<file path="src/rtl/fp_normalize_round.sv">
// Two-stage floating-point normalize (S1) and round-to-nearest-even/pack (S2)
// pipeline with valid/ready handshaking; results flush to zero instead of going subnormal.
module fp_normalize_round #(
  parameter int EXP_WIDTH  = 8,
  parameter int MANT_WIDTH = 23,
  parameter int IN_WIDTH   = MANT_WIDTH + 5
) (
  input  logic                              clk,
  input  logic                              rst_n,
  input  logic                              in_valid,
  output logic                              in_ready,
  input  logic                              in_sign,
  input  logic [EXP_WIDTH+1:0]              in_exp,
  input  logic [IN_WIDTH-1:0]               in_mant,
  output logic                              out_valid,
  input  logic                              out_ready,
  output logic [EXP_WIDTH+MANT_WIDTH:0]     out_result,
  output logic [2:0]                        out_flags
);

  localparam int EW    = EXP_WIDTH + 3;
  localparam int FW    = IN_WIDTH - 2;
  localparam int LOW_W = IN_WIDTH - MANT_WIDTH - 3;
  localparam int PW    = $clog2(IN_WIDTH);

  logic                          s1Valid_q, s1Sign_q, s1Sticky_q, s1Zero_q;
  logic signed [EW-1:0]          s1Exp_q;
  logic [FW-1:0]                 s1Frac_q;
  logic                          outValid_q;
  logic [EXP_WIDTH+MANT_WIDTH:0] result_q, result_d;
  logic [2:0]                    flags_q, flags_d;

  logic                          s2Free, inFire;
  logic [PW-1:0]                 lead;
  logic [FW-1:0]                 norm_d;
  logic                          sticky_d;
  logic signed [EW-1:0]          exp_d;

  assign s2Free   = !outValid_q | out_ready;
  assign in_ready = !s1Valid_q | s2Free;
  assign inFire   = in_valid & in_ready;

  always_comb begin
    lead = '0;
    for (int i = 0; i < IN_WIDTH; i++) begin
      if (in_mant[i]) lead = PW'(i);
    end
  end

  // Only the bits below the hidden one are kept; the hidden bit is 1 for every nonzero input.
  always_comb begin
    sticky_d = 1'b0;
    if (lead == PW'(IN_WIDTH - 1)) begin
      norm_d   = in_mant[IN_WIDTH-2:1];
      sticky_d = in_mant[0];
    end else begin
      norm_d = FW'(in_mant << (PW'(IN_WIDTH - 2) - lead));
    end
    exp_d = {{(EW-EXP_WIDTH-2){in_exp[EXP_WIDTH+1]}}, in_exp}
          + {{(EW-PW){1'b0}}, lead} - EW'(IN_WIDTH - 2);
  end

  always_ff @(posedge clk or negedge rst_n) begin
    if (!rst_n) begin
      s1Valid_q  <= 1'b0;
      s1Sign_q   <= 1'b0;
      s1Sticky_q <= 1'b0;
      s1Zero_q   <= 1'b0;
      s1Exp_q    <= '0;
      s1Frac_q   <= '0;
    end else if (inFire) begin
      s1Valid_q  <= 1'b1;
      s1Sign_q   <= in_sign;
      s1Sticky_q <= sticky_d;
      s1Zero_q   <= (in_mant == '0);
      s1Exp_q    <= exp_d;
      s1Frac_q   <= norm_d;
    end else if (s2Free) begin
      s1Valid_q  <= 1'b0;
    end
  end

  logic [MANT_WIDTH-1:0] frac;
  logic                  guard, stickyAll, roundUp, carry, overflow, underflow, inexact;
  logic [MANT_WIDTH-1:0] fracR;
  logic [EW-1:0]         expR;

  assign frac      = s1Frac_q[FW-1 -: MANT_WIDTH];
  assign guard     = s1Frac_q[LOW_W];
  assign stickyAll = (|s1Frac_q[LOW_W-1:0]) | s1Sticky_q;
  assign roundUp   = guard & (stickyAll | frac[0]);
  // A fraction carry-out means the significand reached 2.0; the fraction wraps to zero.
  assign {carry, fracR} = {1'b0, frac} + {{MANT_WIDTH{1'b0}}, roundUp};
  assign expR      = s1Exp_q + {{(EW-1){1'b0}}, carry};
  assign overflow  = !expR[EW-1] && (expR[EW-2:0] >= (EW-1)'((1 << EXP_WIDTH) - 1));
  assign underflow = expR[EW-1] || (expR == '0);
  assign inexact   = guard | stickyAll;

  always_comb begin
    result_d = '0;
    flags_d  = 3'b000;
    if (s1Zero_q) begin
      result_d = {s1Sign_q, {(EXP_WIDTH+MANT_WIDTH){1'b0}}};
    end else if (overflow) begin
      result_d = {s1Sign_q, {EXP_WIDTH{1'b1}}, {MANT_WIDTH{1'b0}}};
      flags_d  = 3'b101;
    end else if (underflow) begin
      result_d = {s1Sign_q, {(EXP_WIDTH+MANT_WIDTH){1'b0}}};
      flags_d  = 3'b011;
    end else begin
      result_d = {s1Sign_q, expR[EXP_WIDTH-1:0], fracR};
      flags_d  = {2'b00, inexact};
    end
  end

  always_ff @(posedge clk or negedge rst_n) begin
    if (!rst_n) begin
      outValid_q <= 1'b0;
      result_q   <= '0;
      flags_q    <= '0;
    end else if (s2Free) begin
      outValid_q <= s1Valid_q;
      if (s1Valid_q) begin
        result_q <= result_d;
        flags_q  <= flags_d;
      end
    end
  end

  assign out_valid  = outValid_q;
  assign out_result = result_q;
  assign out_flags  = flags_q;

endmodule

</file>
<file path="config.mk">
export PLATFORM = ihp-sg13g2
export DESIGN_NAME = fp_normalize_round
export DESIGN_NICKNAME = d
export VERILOG_FILES = /design/src/rtl/fp_normalize_round.sv
export SDC_FILE = /design/constraint.sdc
export NUM_CORES = 1
export LEC_CHECK = 0
export BUFFER_PORTS_ARGS = -buffer_cell sg13g2_buf_1
export CAP_MARGIN = 20
export CORE_MARGIN = 18
export CORE_UTILIZATION = 40
export CTS_BUF_LIST = sg13g2_buf_8
export CTS_CLUSTER_SIZE = 8
export DETAILED_ROUTE_END_ITERATION = 7
export MAX_ROUTING_LAYER = Metal4
export PLACE_DENSITY_LB_ADDON = 0.2
export SLEW_MARGIN = 10
export SYNTH_ARGS = -nofsm -noshare
export SYNTH_HDL_FRONTEND = slang
export SYNTH_SLANG_ARGS = --single-unit
</file>
<file path="constraint.sdc">
create_clock -name clk -period 2.1 [get_ports clk]
set_input_delay 0.42 -clock clk [delete_from_list [all_inputs] [get_ports clk]]
set_output_delay 0.42 -clock clk [all_outputs]
set_load 0.1 [all_outputs]
</file>
==> key figures, run 1 <==
Status
  • Status: finished with violations
  • Failing checks: max-fanout violations

Route
  • Via count: 6745
  • Initial DRC Count: 323
  • Post-route ant nets: 0
  • Via-to-Cell Ratio: 6.08
  • Total wire length: 28.1 mm
  • DRC: 0
  • Drt wl/cell: 25.4 um
  • DR pass1 iterations: 4

Floorplan
  • Core area: 29100 um^2
  • # rows: 45
  • Floorplan die width: 208 um
  • I/O pin count: 80
  • Die height: 208 um
  • Starting Density: 0.405
  • Tap Count: 0
  • Die footprint: 43100 um^2

Worst setup path
  • Cell mode on critical path: buf_1
  • Crit path depth: 15
  • CP Max Fanout: 7
  • Worst Setup SP: in_mant[26]
  • Cell family with most CP delay: compound AO/OA/AOI/OAI gates
  • CP cell instances: buf_1 -> or4_1 -> buf_2 -> buf_1 -> a21oi_1 -> or3_1 -> a21o_2 -> buf_8 -> buf_2 -> mux2_1 -> a21oi_1 -> o21ai_1 -> buf_1 -> a221oi_1 -> o21ai_1
  • FF-to-FF End: out_result[4]
  • Worst reg2reg setup slack: 0.14 ns
  • CP Data Arrival Time: 2.16 ns
  • Critical path's slowest cell: or4_1
  • Worst Path Buf+Inv: 6
  • RR Startpoint: s1Frac_q[5]
  • Crit-path max cell delay: 0.23 ns
  • Critical path destination: s1Frac_q[14]
  • CP required: 2.20 ns
  • R2R depth: 11
  • Crit Path Class: primary input to flop
  • Critical path launch point type: primary input
  • CP endpoint kind: flop

Clock tree
  • Max clock buf depth: 2
  • Num CTS Buffers: 17
  • H-tree depth: 4
  • CTS tree: built
  • Clock sink total: 77
  • Clock slew at reported path FFs: 0.03 ns
  • CTS root buffer: buf_8
  • Worst-skew pair later-pin latency: 0.23 ns

Synthesis
  • Xor-xnor portion of the synthesized cell area: 0.0567
  • Post-synthesis compound-gate area fraction: 0.183
  • Sequential area share after synthesis: 0.320
  • Cell variety after synth: 36
  • Post-synthesis mux area share: 0.112
  • Syn Area/Cell: 14.3 um^2
  • Main synth FF type: dfrbpq_1
  • Simple-gate share of the synthesized area: 0.219
  • Syn. warnings: 1
  • Mapped cell area: 11800 um^2
  • Syn Inst Count: 821
  • Syn_nets: 864
  • Largest family of logic cells by synthesized area: simple AND/OR/NAND/NOR gates
  • Number of synthesized register bits: 77

Placement
  • Port buffer count: 79
  • Pre-CTS setup slack: -0.260 ns
  • Placer Congestion: 0.658
  • HPWL Detailed: 23.3 mm

Timing
  • Fin crit share: 0.978
  • Clock Skew: 0.00940 ns
  • Fmax: 487 MHz
  • Tmin final: 2.05 ns
  • Total negative slack: 0 ns
  • Actual slew at the worst max-slew pin: 0.441 ns
  • # setup viols final: 0
  • Slew margin rel.: 0.824
  • PnR worst setup slack: 0.0455 ns
  • Final Hold Vio Count: 0
  • Max Slew Vio Count: 0
  • Max-fanout violation count: 1

Cells and area
  • Final Util: 0.496
  • NumNets Final: 1151
  • Fill count: 1792
  • Footprint of the multi-input gates: 6890 um^2
  • Antenna cell count: 0
  • Seq. cell area: 3770 um^2
  • Area Growth Syn to Fin: 22.5%
  • Share of layout cells above drive strength 1: 0.119

Global routing
  • GRT Util Overall: 0.119
  • First-pass GRT wire length: 42.8 mm
  • Initial antenna violation count: 0
  • Vias in the first global route: 6798
  • Gr ovfl total: 0
  • Pin count of the biggest net entering global routing: 17

Power and ir drop
  • Max rail drop VDD: 0.00400 V
  • Static Leak: 981 nW
  • P per Cell Area: 326 nW/um^2

Job
  • Max Cap Viol: 0

Min path
  • Hold crit path type: flop to flop
  • HP Start: out_result[13]
repair_timing:
action	4_1_cts	5_1_grt
endpoints found under the setup margin	6	54
hold buffers	0	0
setup buffers	2	40
pin swaps	4	46
resized for setup	4	59
per-stage QoR:
step	power, mW	instances	hold WS (ns)	cell area (um^2)
2_1_floorplan	3.35	821	0.263	11900
3_3_place_gp	3.69	1048	0.269	13400
3_5_place_dp	3.70	1048	0.274	13400
4_1_cts	4.67	1070	0.282	13800
5_1_grt	4.91	1109	0.295	14400
6_report	4.71	1109	0.278	14400
synth_stat cells, types with 7 or more instances:
cell type | instances | share of area
a21o_1 | 24 | 0.026
a21oi_1 | 40 | 0.031
a221oi_1 | 30 | 0.037
a22oi_1 | 25 | 0.023
and2_1 | 17 | 0.013
buf_1 | 49 | 0.030
buf_2 | 26 | 0.020
buf_4 | 11 | 0.014
buf_8 | 10 | 0.020
dfrbpq_1 | 77 | 0.32
inv_1 | 34 | 0.016
mux2_1 | 60 | 0.092
nand2_1 | 96 | 0.059
nand2b_1 | 10 | 0.0077
nand3_1 | 25 | 0.019
nand4_1 | 8 | 0.0074
nor2_1 | 52 | 0.032
nor2b_1 | 7 | 0.0054
nor3_1 | 23 | 0.018
nor4_1 | 14 | 0.013
o21ai_1 | 85 | 0.065
or2_1 | 15 | 0.012
xnor2_1 | 33 | 0.041
xor2_1 | 13 | 0.016
layer usage:
metal	up-vias	GRT usage	wire, um	part of all wire
Metal5	-	-	0	0
Metal4	0	0.00103	609	0.022
Metal3	118	0.148	13300	0.47
Metal2	3112	0.199	14200	0.51
Metal1	3515	-	-	-
cell usage in the layout, fill, tap and decap left out, types with 30 or more instances in the layout:
cell	instances
a221oi_1	30
buf_1	286
nor2_1	47
dfrbpq_1	77
mux2_1	59
buf_8	35
a21oi_1	35
nand2_1	96
o21ai_1	85
buf_2	53
xnor2_1	33
inv_1	37
report_power, final:
group	internal [mW]	switching, mW
clock	0.592	0.368
sequential	2.25	0.0925
combinational	0.517	0.885
total	3.36	1.35
cells by family (layout without fill, tap and decap cells):
family | count (synthesis) | in the layout
simple gates | 294 | 294
compound gates | 205 | 205
buf+inv | 133 | 421
flops | 77 | 77
mux | 66 | 66
xor+xnor | 46 | 46
worst reg2reg max path, delay by kind of cell, from the launching register on:
family                 cells  stage delay, ns
and+or+nand+nor            6            1.04
buffers and inverters      3            0.36
AOI/OAI and AO/OA          2            0.26
DFF                        1            0.18
area by class of cell:
class / count / area share
clock inverter: 3 / 0.00113
sequential: 77 / 0.262
clock buffer: 17 / 0.0278
multi-input combinational: 611 / 0.478
inverter: 34 / 0.0128
timing repair buffer: 367 / 0.219
worst min-delay path by stage:
stage          depth (start not counted)        endpoint
2_1_floorplan                          2     s1Frac_q[1]
3_3_place_gp                           2   out_result[1]
3_5_place_dp                           2   out_result[1]
4_1_cts                                2   out_result[1]
5_1_grt                                2  out_result[21]
6_report                               2  out_result[13]
sequential cells by signal (all words and copies together), names as in the netlist, 3 cells and up:
register,cells
out_result,32
s1Exp_q,11
s1Frac_q,26
out_flags,3
Note: power is estimated with default switching activity, not from simulation.
==> run 2, diff against run 1 <==
- BUFFER_PORTS_ARGS: -buffer_cell sg13g2_buf_1 -> unset
- DONT_BUFFER_PORTS: unset -> 1
==> key figures, run 2 (synthesis results as in run 1) <==
Status
  • Status: finished with violations
  • Failing checks: max-fanout violations

Route
  • DR pass1 iterations: 4
  • Via-to-Cell Ratio: 6.80
  • Via count: 6237
  • Total wire length: 27.9 mm
  • DRC: 0
  • Post-route ant nets: 0
  • Drt wl/cell: 30.4 um
  • Initial DRC Count: 390

Placement
  • HPWL Detailed: 22.8 mm
  • Placer Congestion: 0.646
  • Placed insts: 888
  • Port buffer count: 0

Global routing
  • GRT Util Overall: 0.119
  • Metal3 usage: 0.142
  • Gr ovfl total: 0
  • Vias in the first global route: 6211
  • Metal4 usage: 0.000931
  • GR peak layer: Metal2
  • Initial antenna violation count: 0
  • GRT Metal2 Usage: 0.208
  • First-pass GRT wire length: 42.5 mm
  • Pin count of the biggest net entering global routing: 78

Floorplan
  • Die height: 208 um
  • Die footprint: 43100 um^2
  • Tap Count: 0
  • I/O pin count: 80
  • # rows: 45
  • Floorplan die width: 208 um
  • Core area: 29100 um^2
  • Starting Density: 0.405

Cells and area
  • NumNets Final: 959
  • Commonest non-fill, non-tap cell in the layout: buf_1
  • Final Util: 0.434
  • Layout Cells excl Fill: 917
  • Most frequent cells in the layout: 135 x buf_1, 96 x nand2_1, 85 x o21ai_1
  • Antenna cell count: 0
  • Max reg flops: 32
  • Area Growth Syn to Fin: 7.07%
  • Fill count: 1813
  • Share of layout cells above drive strength 1: 0.0752

Worst setup path
  • RR Startpoint: s1Frac_q[5]
  • Worst Setup SP: in_mant[22]
  • Cell mode on critical path: mux2_1
  • Critical path's slowest cell: or4_1
  • Crit-path max cell delay: 0.25 ns
  • CP Max Fanout: 11
  • Worst reg2reg setup slack: 0.16 ns
  • Critical path launch point type: primary input
  • R2R depth: 12
  • CP required: 2.18 ns
  • FF-to-FF End: out_result[21]
  • Critical path destination: s1Frac_q[25]
  • Crit Path Class: primary input to flop
  • CP endpoint kind: flop
  • CP Data Arrival Time: 2.13 ns
  • CP cell instances: or4_1 -> nor3_1 -> a21o_1 -> buf_2 -> buf_4 -> nand2_1 -> o21ai_1 -> mux2_1 -> mux2_1 -> a22oi_1 -> a221oi_1

Timing
  • Clock Skew: 0.00261 ns
  • Min Hold Slack: 0.290 ns
  • Fin crit share: 0.975
  • Tmin final: 2.05 ns
  • Fmax: 488 MHz
  • Actual slew at the worst max-slew pin: 0.462 ns
  • Final Hold Vio Count: 0
  • # setup viols final: 0
  • Slew margin rel.: 0.816
  • RSZ-0062 raised after global routing: yes
  • Max Slew Vio Count: 0
  • Max-fanout violation count: 1

Clock tree
  • CTS tree: built
  • H-tree depth: 4
  • Worst-skew pair later-pin latency: 0.23 ns
  • CTS root buffer: buf_8
  • Max clock buf depth: 2
  • Clock sink total: 77
  • Num CTS Buffers: 17
  • Clock slew at reported path FFs: 0.03 ns

Min path
  • Hold crit path type: primary input to asynchronous set/reset pin

Power and ir drop
  • Max rail drop VDD: 0.0126 V
  • Static Leak: 1080 nW
  • P per Cell Area: 356 nW/um^2

Job
  • Max Cap Viol: 0
## run 2: layout make-up
cell class,count,area [um^2],share of cell area
multi-input cells,611,6770,0.537
flip-flops and latches,77,3770,0.299
repair buffers,175,1460,0.116
clock buffers,17,401,0.0318
inverters,34,185,0.0147
clock inverters,3,16.3,0.00130
## run 2: report_power, final
| group | internal [mW] | switching (mW) |
|---|---|---|
| Combinational | 0.396 | 0.449 |
| Sequential | 2.25 | 0.426 |
| Clock | 0.592 | 0.374 |
## run 2: worst min path at each step
stage                           to
floorplan              s1Frac_q[1]
global placement       s1Frac_q[0]
detailed placement     s1Frac_q[1]
CTS                      s1Valid_q
global route             s1Valid_q
finish              out_result[27]
## run 2: worst max-delay path, delay by kind of cell
kind            cells  cell delay, ns
compound gates      4            0.61
buf+inv             2            0.24
mux                 2            0.31
simple gates        3            0.54
## run 2: metrics by stage
stage               TNS, ns  total power, mW  instance area, um^2  setup WS (ns)
floorplan           -0.0476             3.35                11900        -0.0185
global placement      -4.06             3.52                12100         -0.255
detailed placement    -3.25             3.54                12100         -0.253
CTS                       0             4.51                12500         0.0114
global route        -0.0536             4.67                12600        -0.0143
finish                    0             4.49                12600         0.0527
## run 2: what timing repair did
item,in CTS,in global routing
pin swaps,0,20
setup buffers,0,9
hold buffers,0,0
gates resized for setup,2,4
endpoints found under the setup margin,12,33
## run 2: metal layers
layer	share of wire	routed length, um	up-vias
Metal3	0.47	13100	195
Metal1	-	-	3137
Metal5	0	0	-
Metal4	0.037	1020	0
Metal2	0.49	13800	2905
==> run 3, diff against run 2 <==
- CAP_MARGIN: 20 -> unset
- CTS_BUF_LIST: sg13g2_buf_8 -> unset
==> key figures, run 3 (synthesis results as in run 1) <==
Cells and area
  • Final Cell Area: 12900 um^2
  • Footprint of the multi-input gates: 6770 um^2
  • NumNets Final: 954
  • Commonest non-fill, non-tap cell in the layout: buf_1
  • Layout Cells excl Fill: 912
  • Antenna cell count: 0
  • Seq. cell area: 3770 um^2
  • Most frequent cells in the layout: 132 x buf_1, 96 x nand2_1, 85 x o21ai_1
  • Share of layout cells above drive strength 1: 0.0735
  • Area Growth Syn to Fin: 9.69%
  • Fill count: 1789
  • Max reg flops: 32

Clock tree
  • CTS tree: built
  • Clock slew at reported path FFs: 0.03 ns
  • Max clock buf depth: 2
  • CTS root buffer: buf_8
  • Num CTS Buffers: 17
  • H-tree depth: 4
  • Hold-fix buffer count after cts: 0
  • Worst-skew pair later-pin latency: 0.29 ns
  • Clock sink total: 77

Job
  • Max Cap Viol: 0

Timing
  • Fin crit share: 0.937
  • Max Slew Vio Count: 0
  • RSZ-0062 raised after global routing: no
  • Slew margin rel.: 0.816
  • Final Hold Vio Count: 0
  • # setup viols final: 0
  • Tmin final: 1.97 ns
  • Fmax: 508 MHz
  • Actual slew at the worst max-slew pin: 0.461 ns
  • Total negative slack: 0 ns
  • Max-fanout violation count: 1
  • Clock Skew: 0.00448 ns

Route
  • Metal2 wire length: 13.8 mm
  • DRC: 0
  • Initial DRC Count: 424
  • Post-route ant nets: 0
  • Metal4 WL: 1.07 mm
  • Drt wl/cell: 30.5 um
  • DR pass1 iterations: 4
  • Via count: 6225
  • Total wire length: 27.8 mm
  • Routed wl Metal3: 13.0 mm
  • Via-to-Cell Ratio: 6.83

Floorplan
  • Starting Density: 0.405
  • I/O pin count: 80
  • Die height: 208 um
  • Core area: 29100 um^2
  • Die footprint: 43100 um^2
  • Floorplan die width: 208 um
  • # rows: 45
  • Tap Count: 0

Global routing
  • Initial antenna violation count: 0
  • Pin count of the biggest net entering global routing: 78
  • GRT Util Overall: 0.119
  • Gr ovfl total: 0
  • Vias in the first global route: 6204
  • First-pass GRT wire length: 42.5 mm

Placement
  • Placed Area: 12100 um^2
  • HPWL Detailed: 22.8 mm
  • Placer Congestion: 0.646
  • Placed insts: 888
  • Port buffer count: 0

Worst setup path
  • CP Max Fanout: 11
  • Critical path launch point type: primary input
  • Crit Path Class: primary input to flop
  • CP required: 2.27 ns
  • CP Data Arrival Time: 2.14 ns
  • CP endpoint kind: flop
  • R2R depth: 11

Status
  • Failing checks: max-fanout violations
  • Status: finished with violations

Power and ir drop
  • P per Cell Area: 397 nW/um^2
  • Max rail drop VDD: 0.0125 V
  • Static Leak: 1080 nW

Min path
  • Hold crit path type: primary input to asynchronous set/reset pin
-- run 3: what timing repair did --
item                                    in CTS  in global routing
endpoints found under the setup margin       5                 30
setup buffers                                0                  4
cloned                                       0                  0
resized for setup                            1                  5
pin swaps                                    0                 11
-- run 3: path summary, 6_finish.rpt --
kind | startpoint | slack (ns) | to
max in group asynchronous | rst_n | 1.78 | s1Frac_q[1]
setup reg to reg | s1Frac_q[4] | 0.16 | out_result[10]
hold / removal | rst_n | 0.23 | out_result[27]
min in group clk | in_valid | 0.23 | s1Valid_q
setup / recovery | in_mant[22] | 0.13 | s1Frac_q[21]
hold reg to reg | s1Frac_q[1] | 0.28 | s1Frac_q[1]
-- run 3: metal layers --
layer	track usage	up-vias	share of wire
Metal1	-	3122	-
Metal2	0.205	2901	0.49
Metal3	0.142	202	0.47
Metal4	0.00207	0	0.039
Metal5	-	-	0
-- run 3: where the power goes --
part           internal (mW)  total [mW]  switching (mW)
Sequential              2.25        2.68           0.426
Clock                   1.14        1.61           0.467
Combinational          0.394       0.843           0.448
Total                   3.79        5.13            1.34
-- run 3: stage by stage --
step	worst slack (ns)	utilization	hold slack (ns)	power [mW]
after floorplan	-0.0185	-	0.263	3.35
after global placement	-0.255	0.416	0.275	3.52
after detailed placement	-0.253	0.416	0.279	3.54
after CTS	0.0234	0.442	0.217	5.16
after global routing	0.0000488	0.444	0.201	5.32
final	0.131	0.444	0.226	5.13
-- run 3: final cells by class --
| cell class | instances | area share |
|---|---|---|
| clock inverter | 3 | 0.00126 |
| inverter | 34 | 0.0143 |
| multi-input combinational | 611 | 0.524 |
| timing repair buffer | 170 | 0.110 |
| clock buffer | 17 | 0.0580 |
| sequential | 77 | 0.292 |
-- run 3: worst max-delay path, cell delays in order --
cell	delay (ns)
or4_1	0.25
nor3_1	0.23
a22oi_1	0.18
a22oi_1	0.20
buf_1	0.22
mux2_1	0.20
mux2_1	0.14
buf_1	0.08
nand2_1	0.04
a21o_1	0.12
o21ai_1	0.05
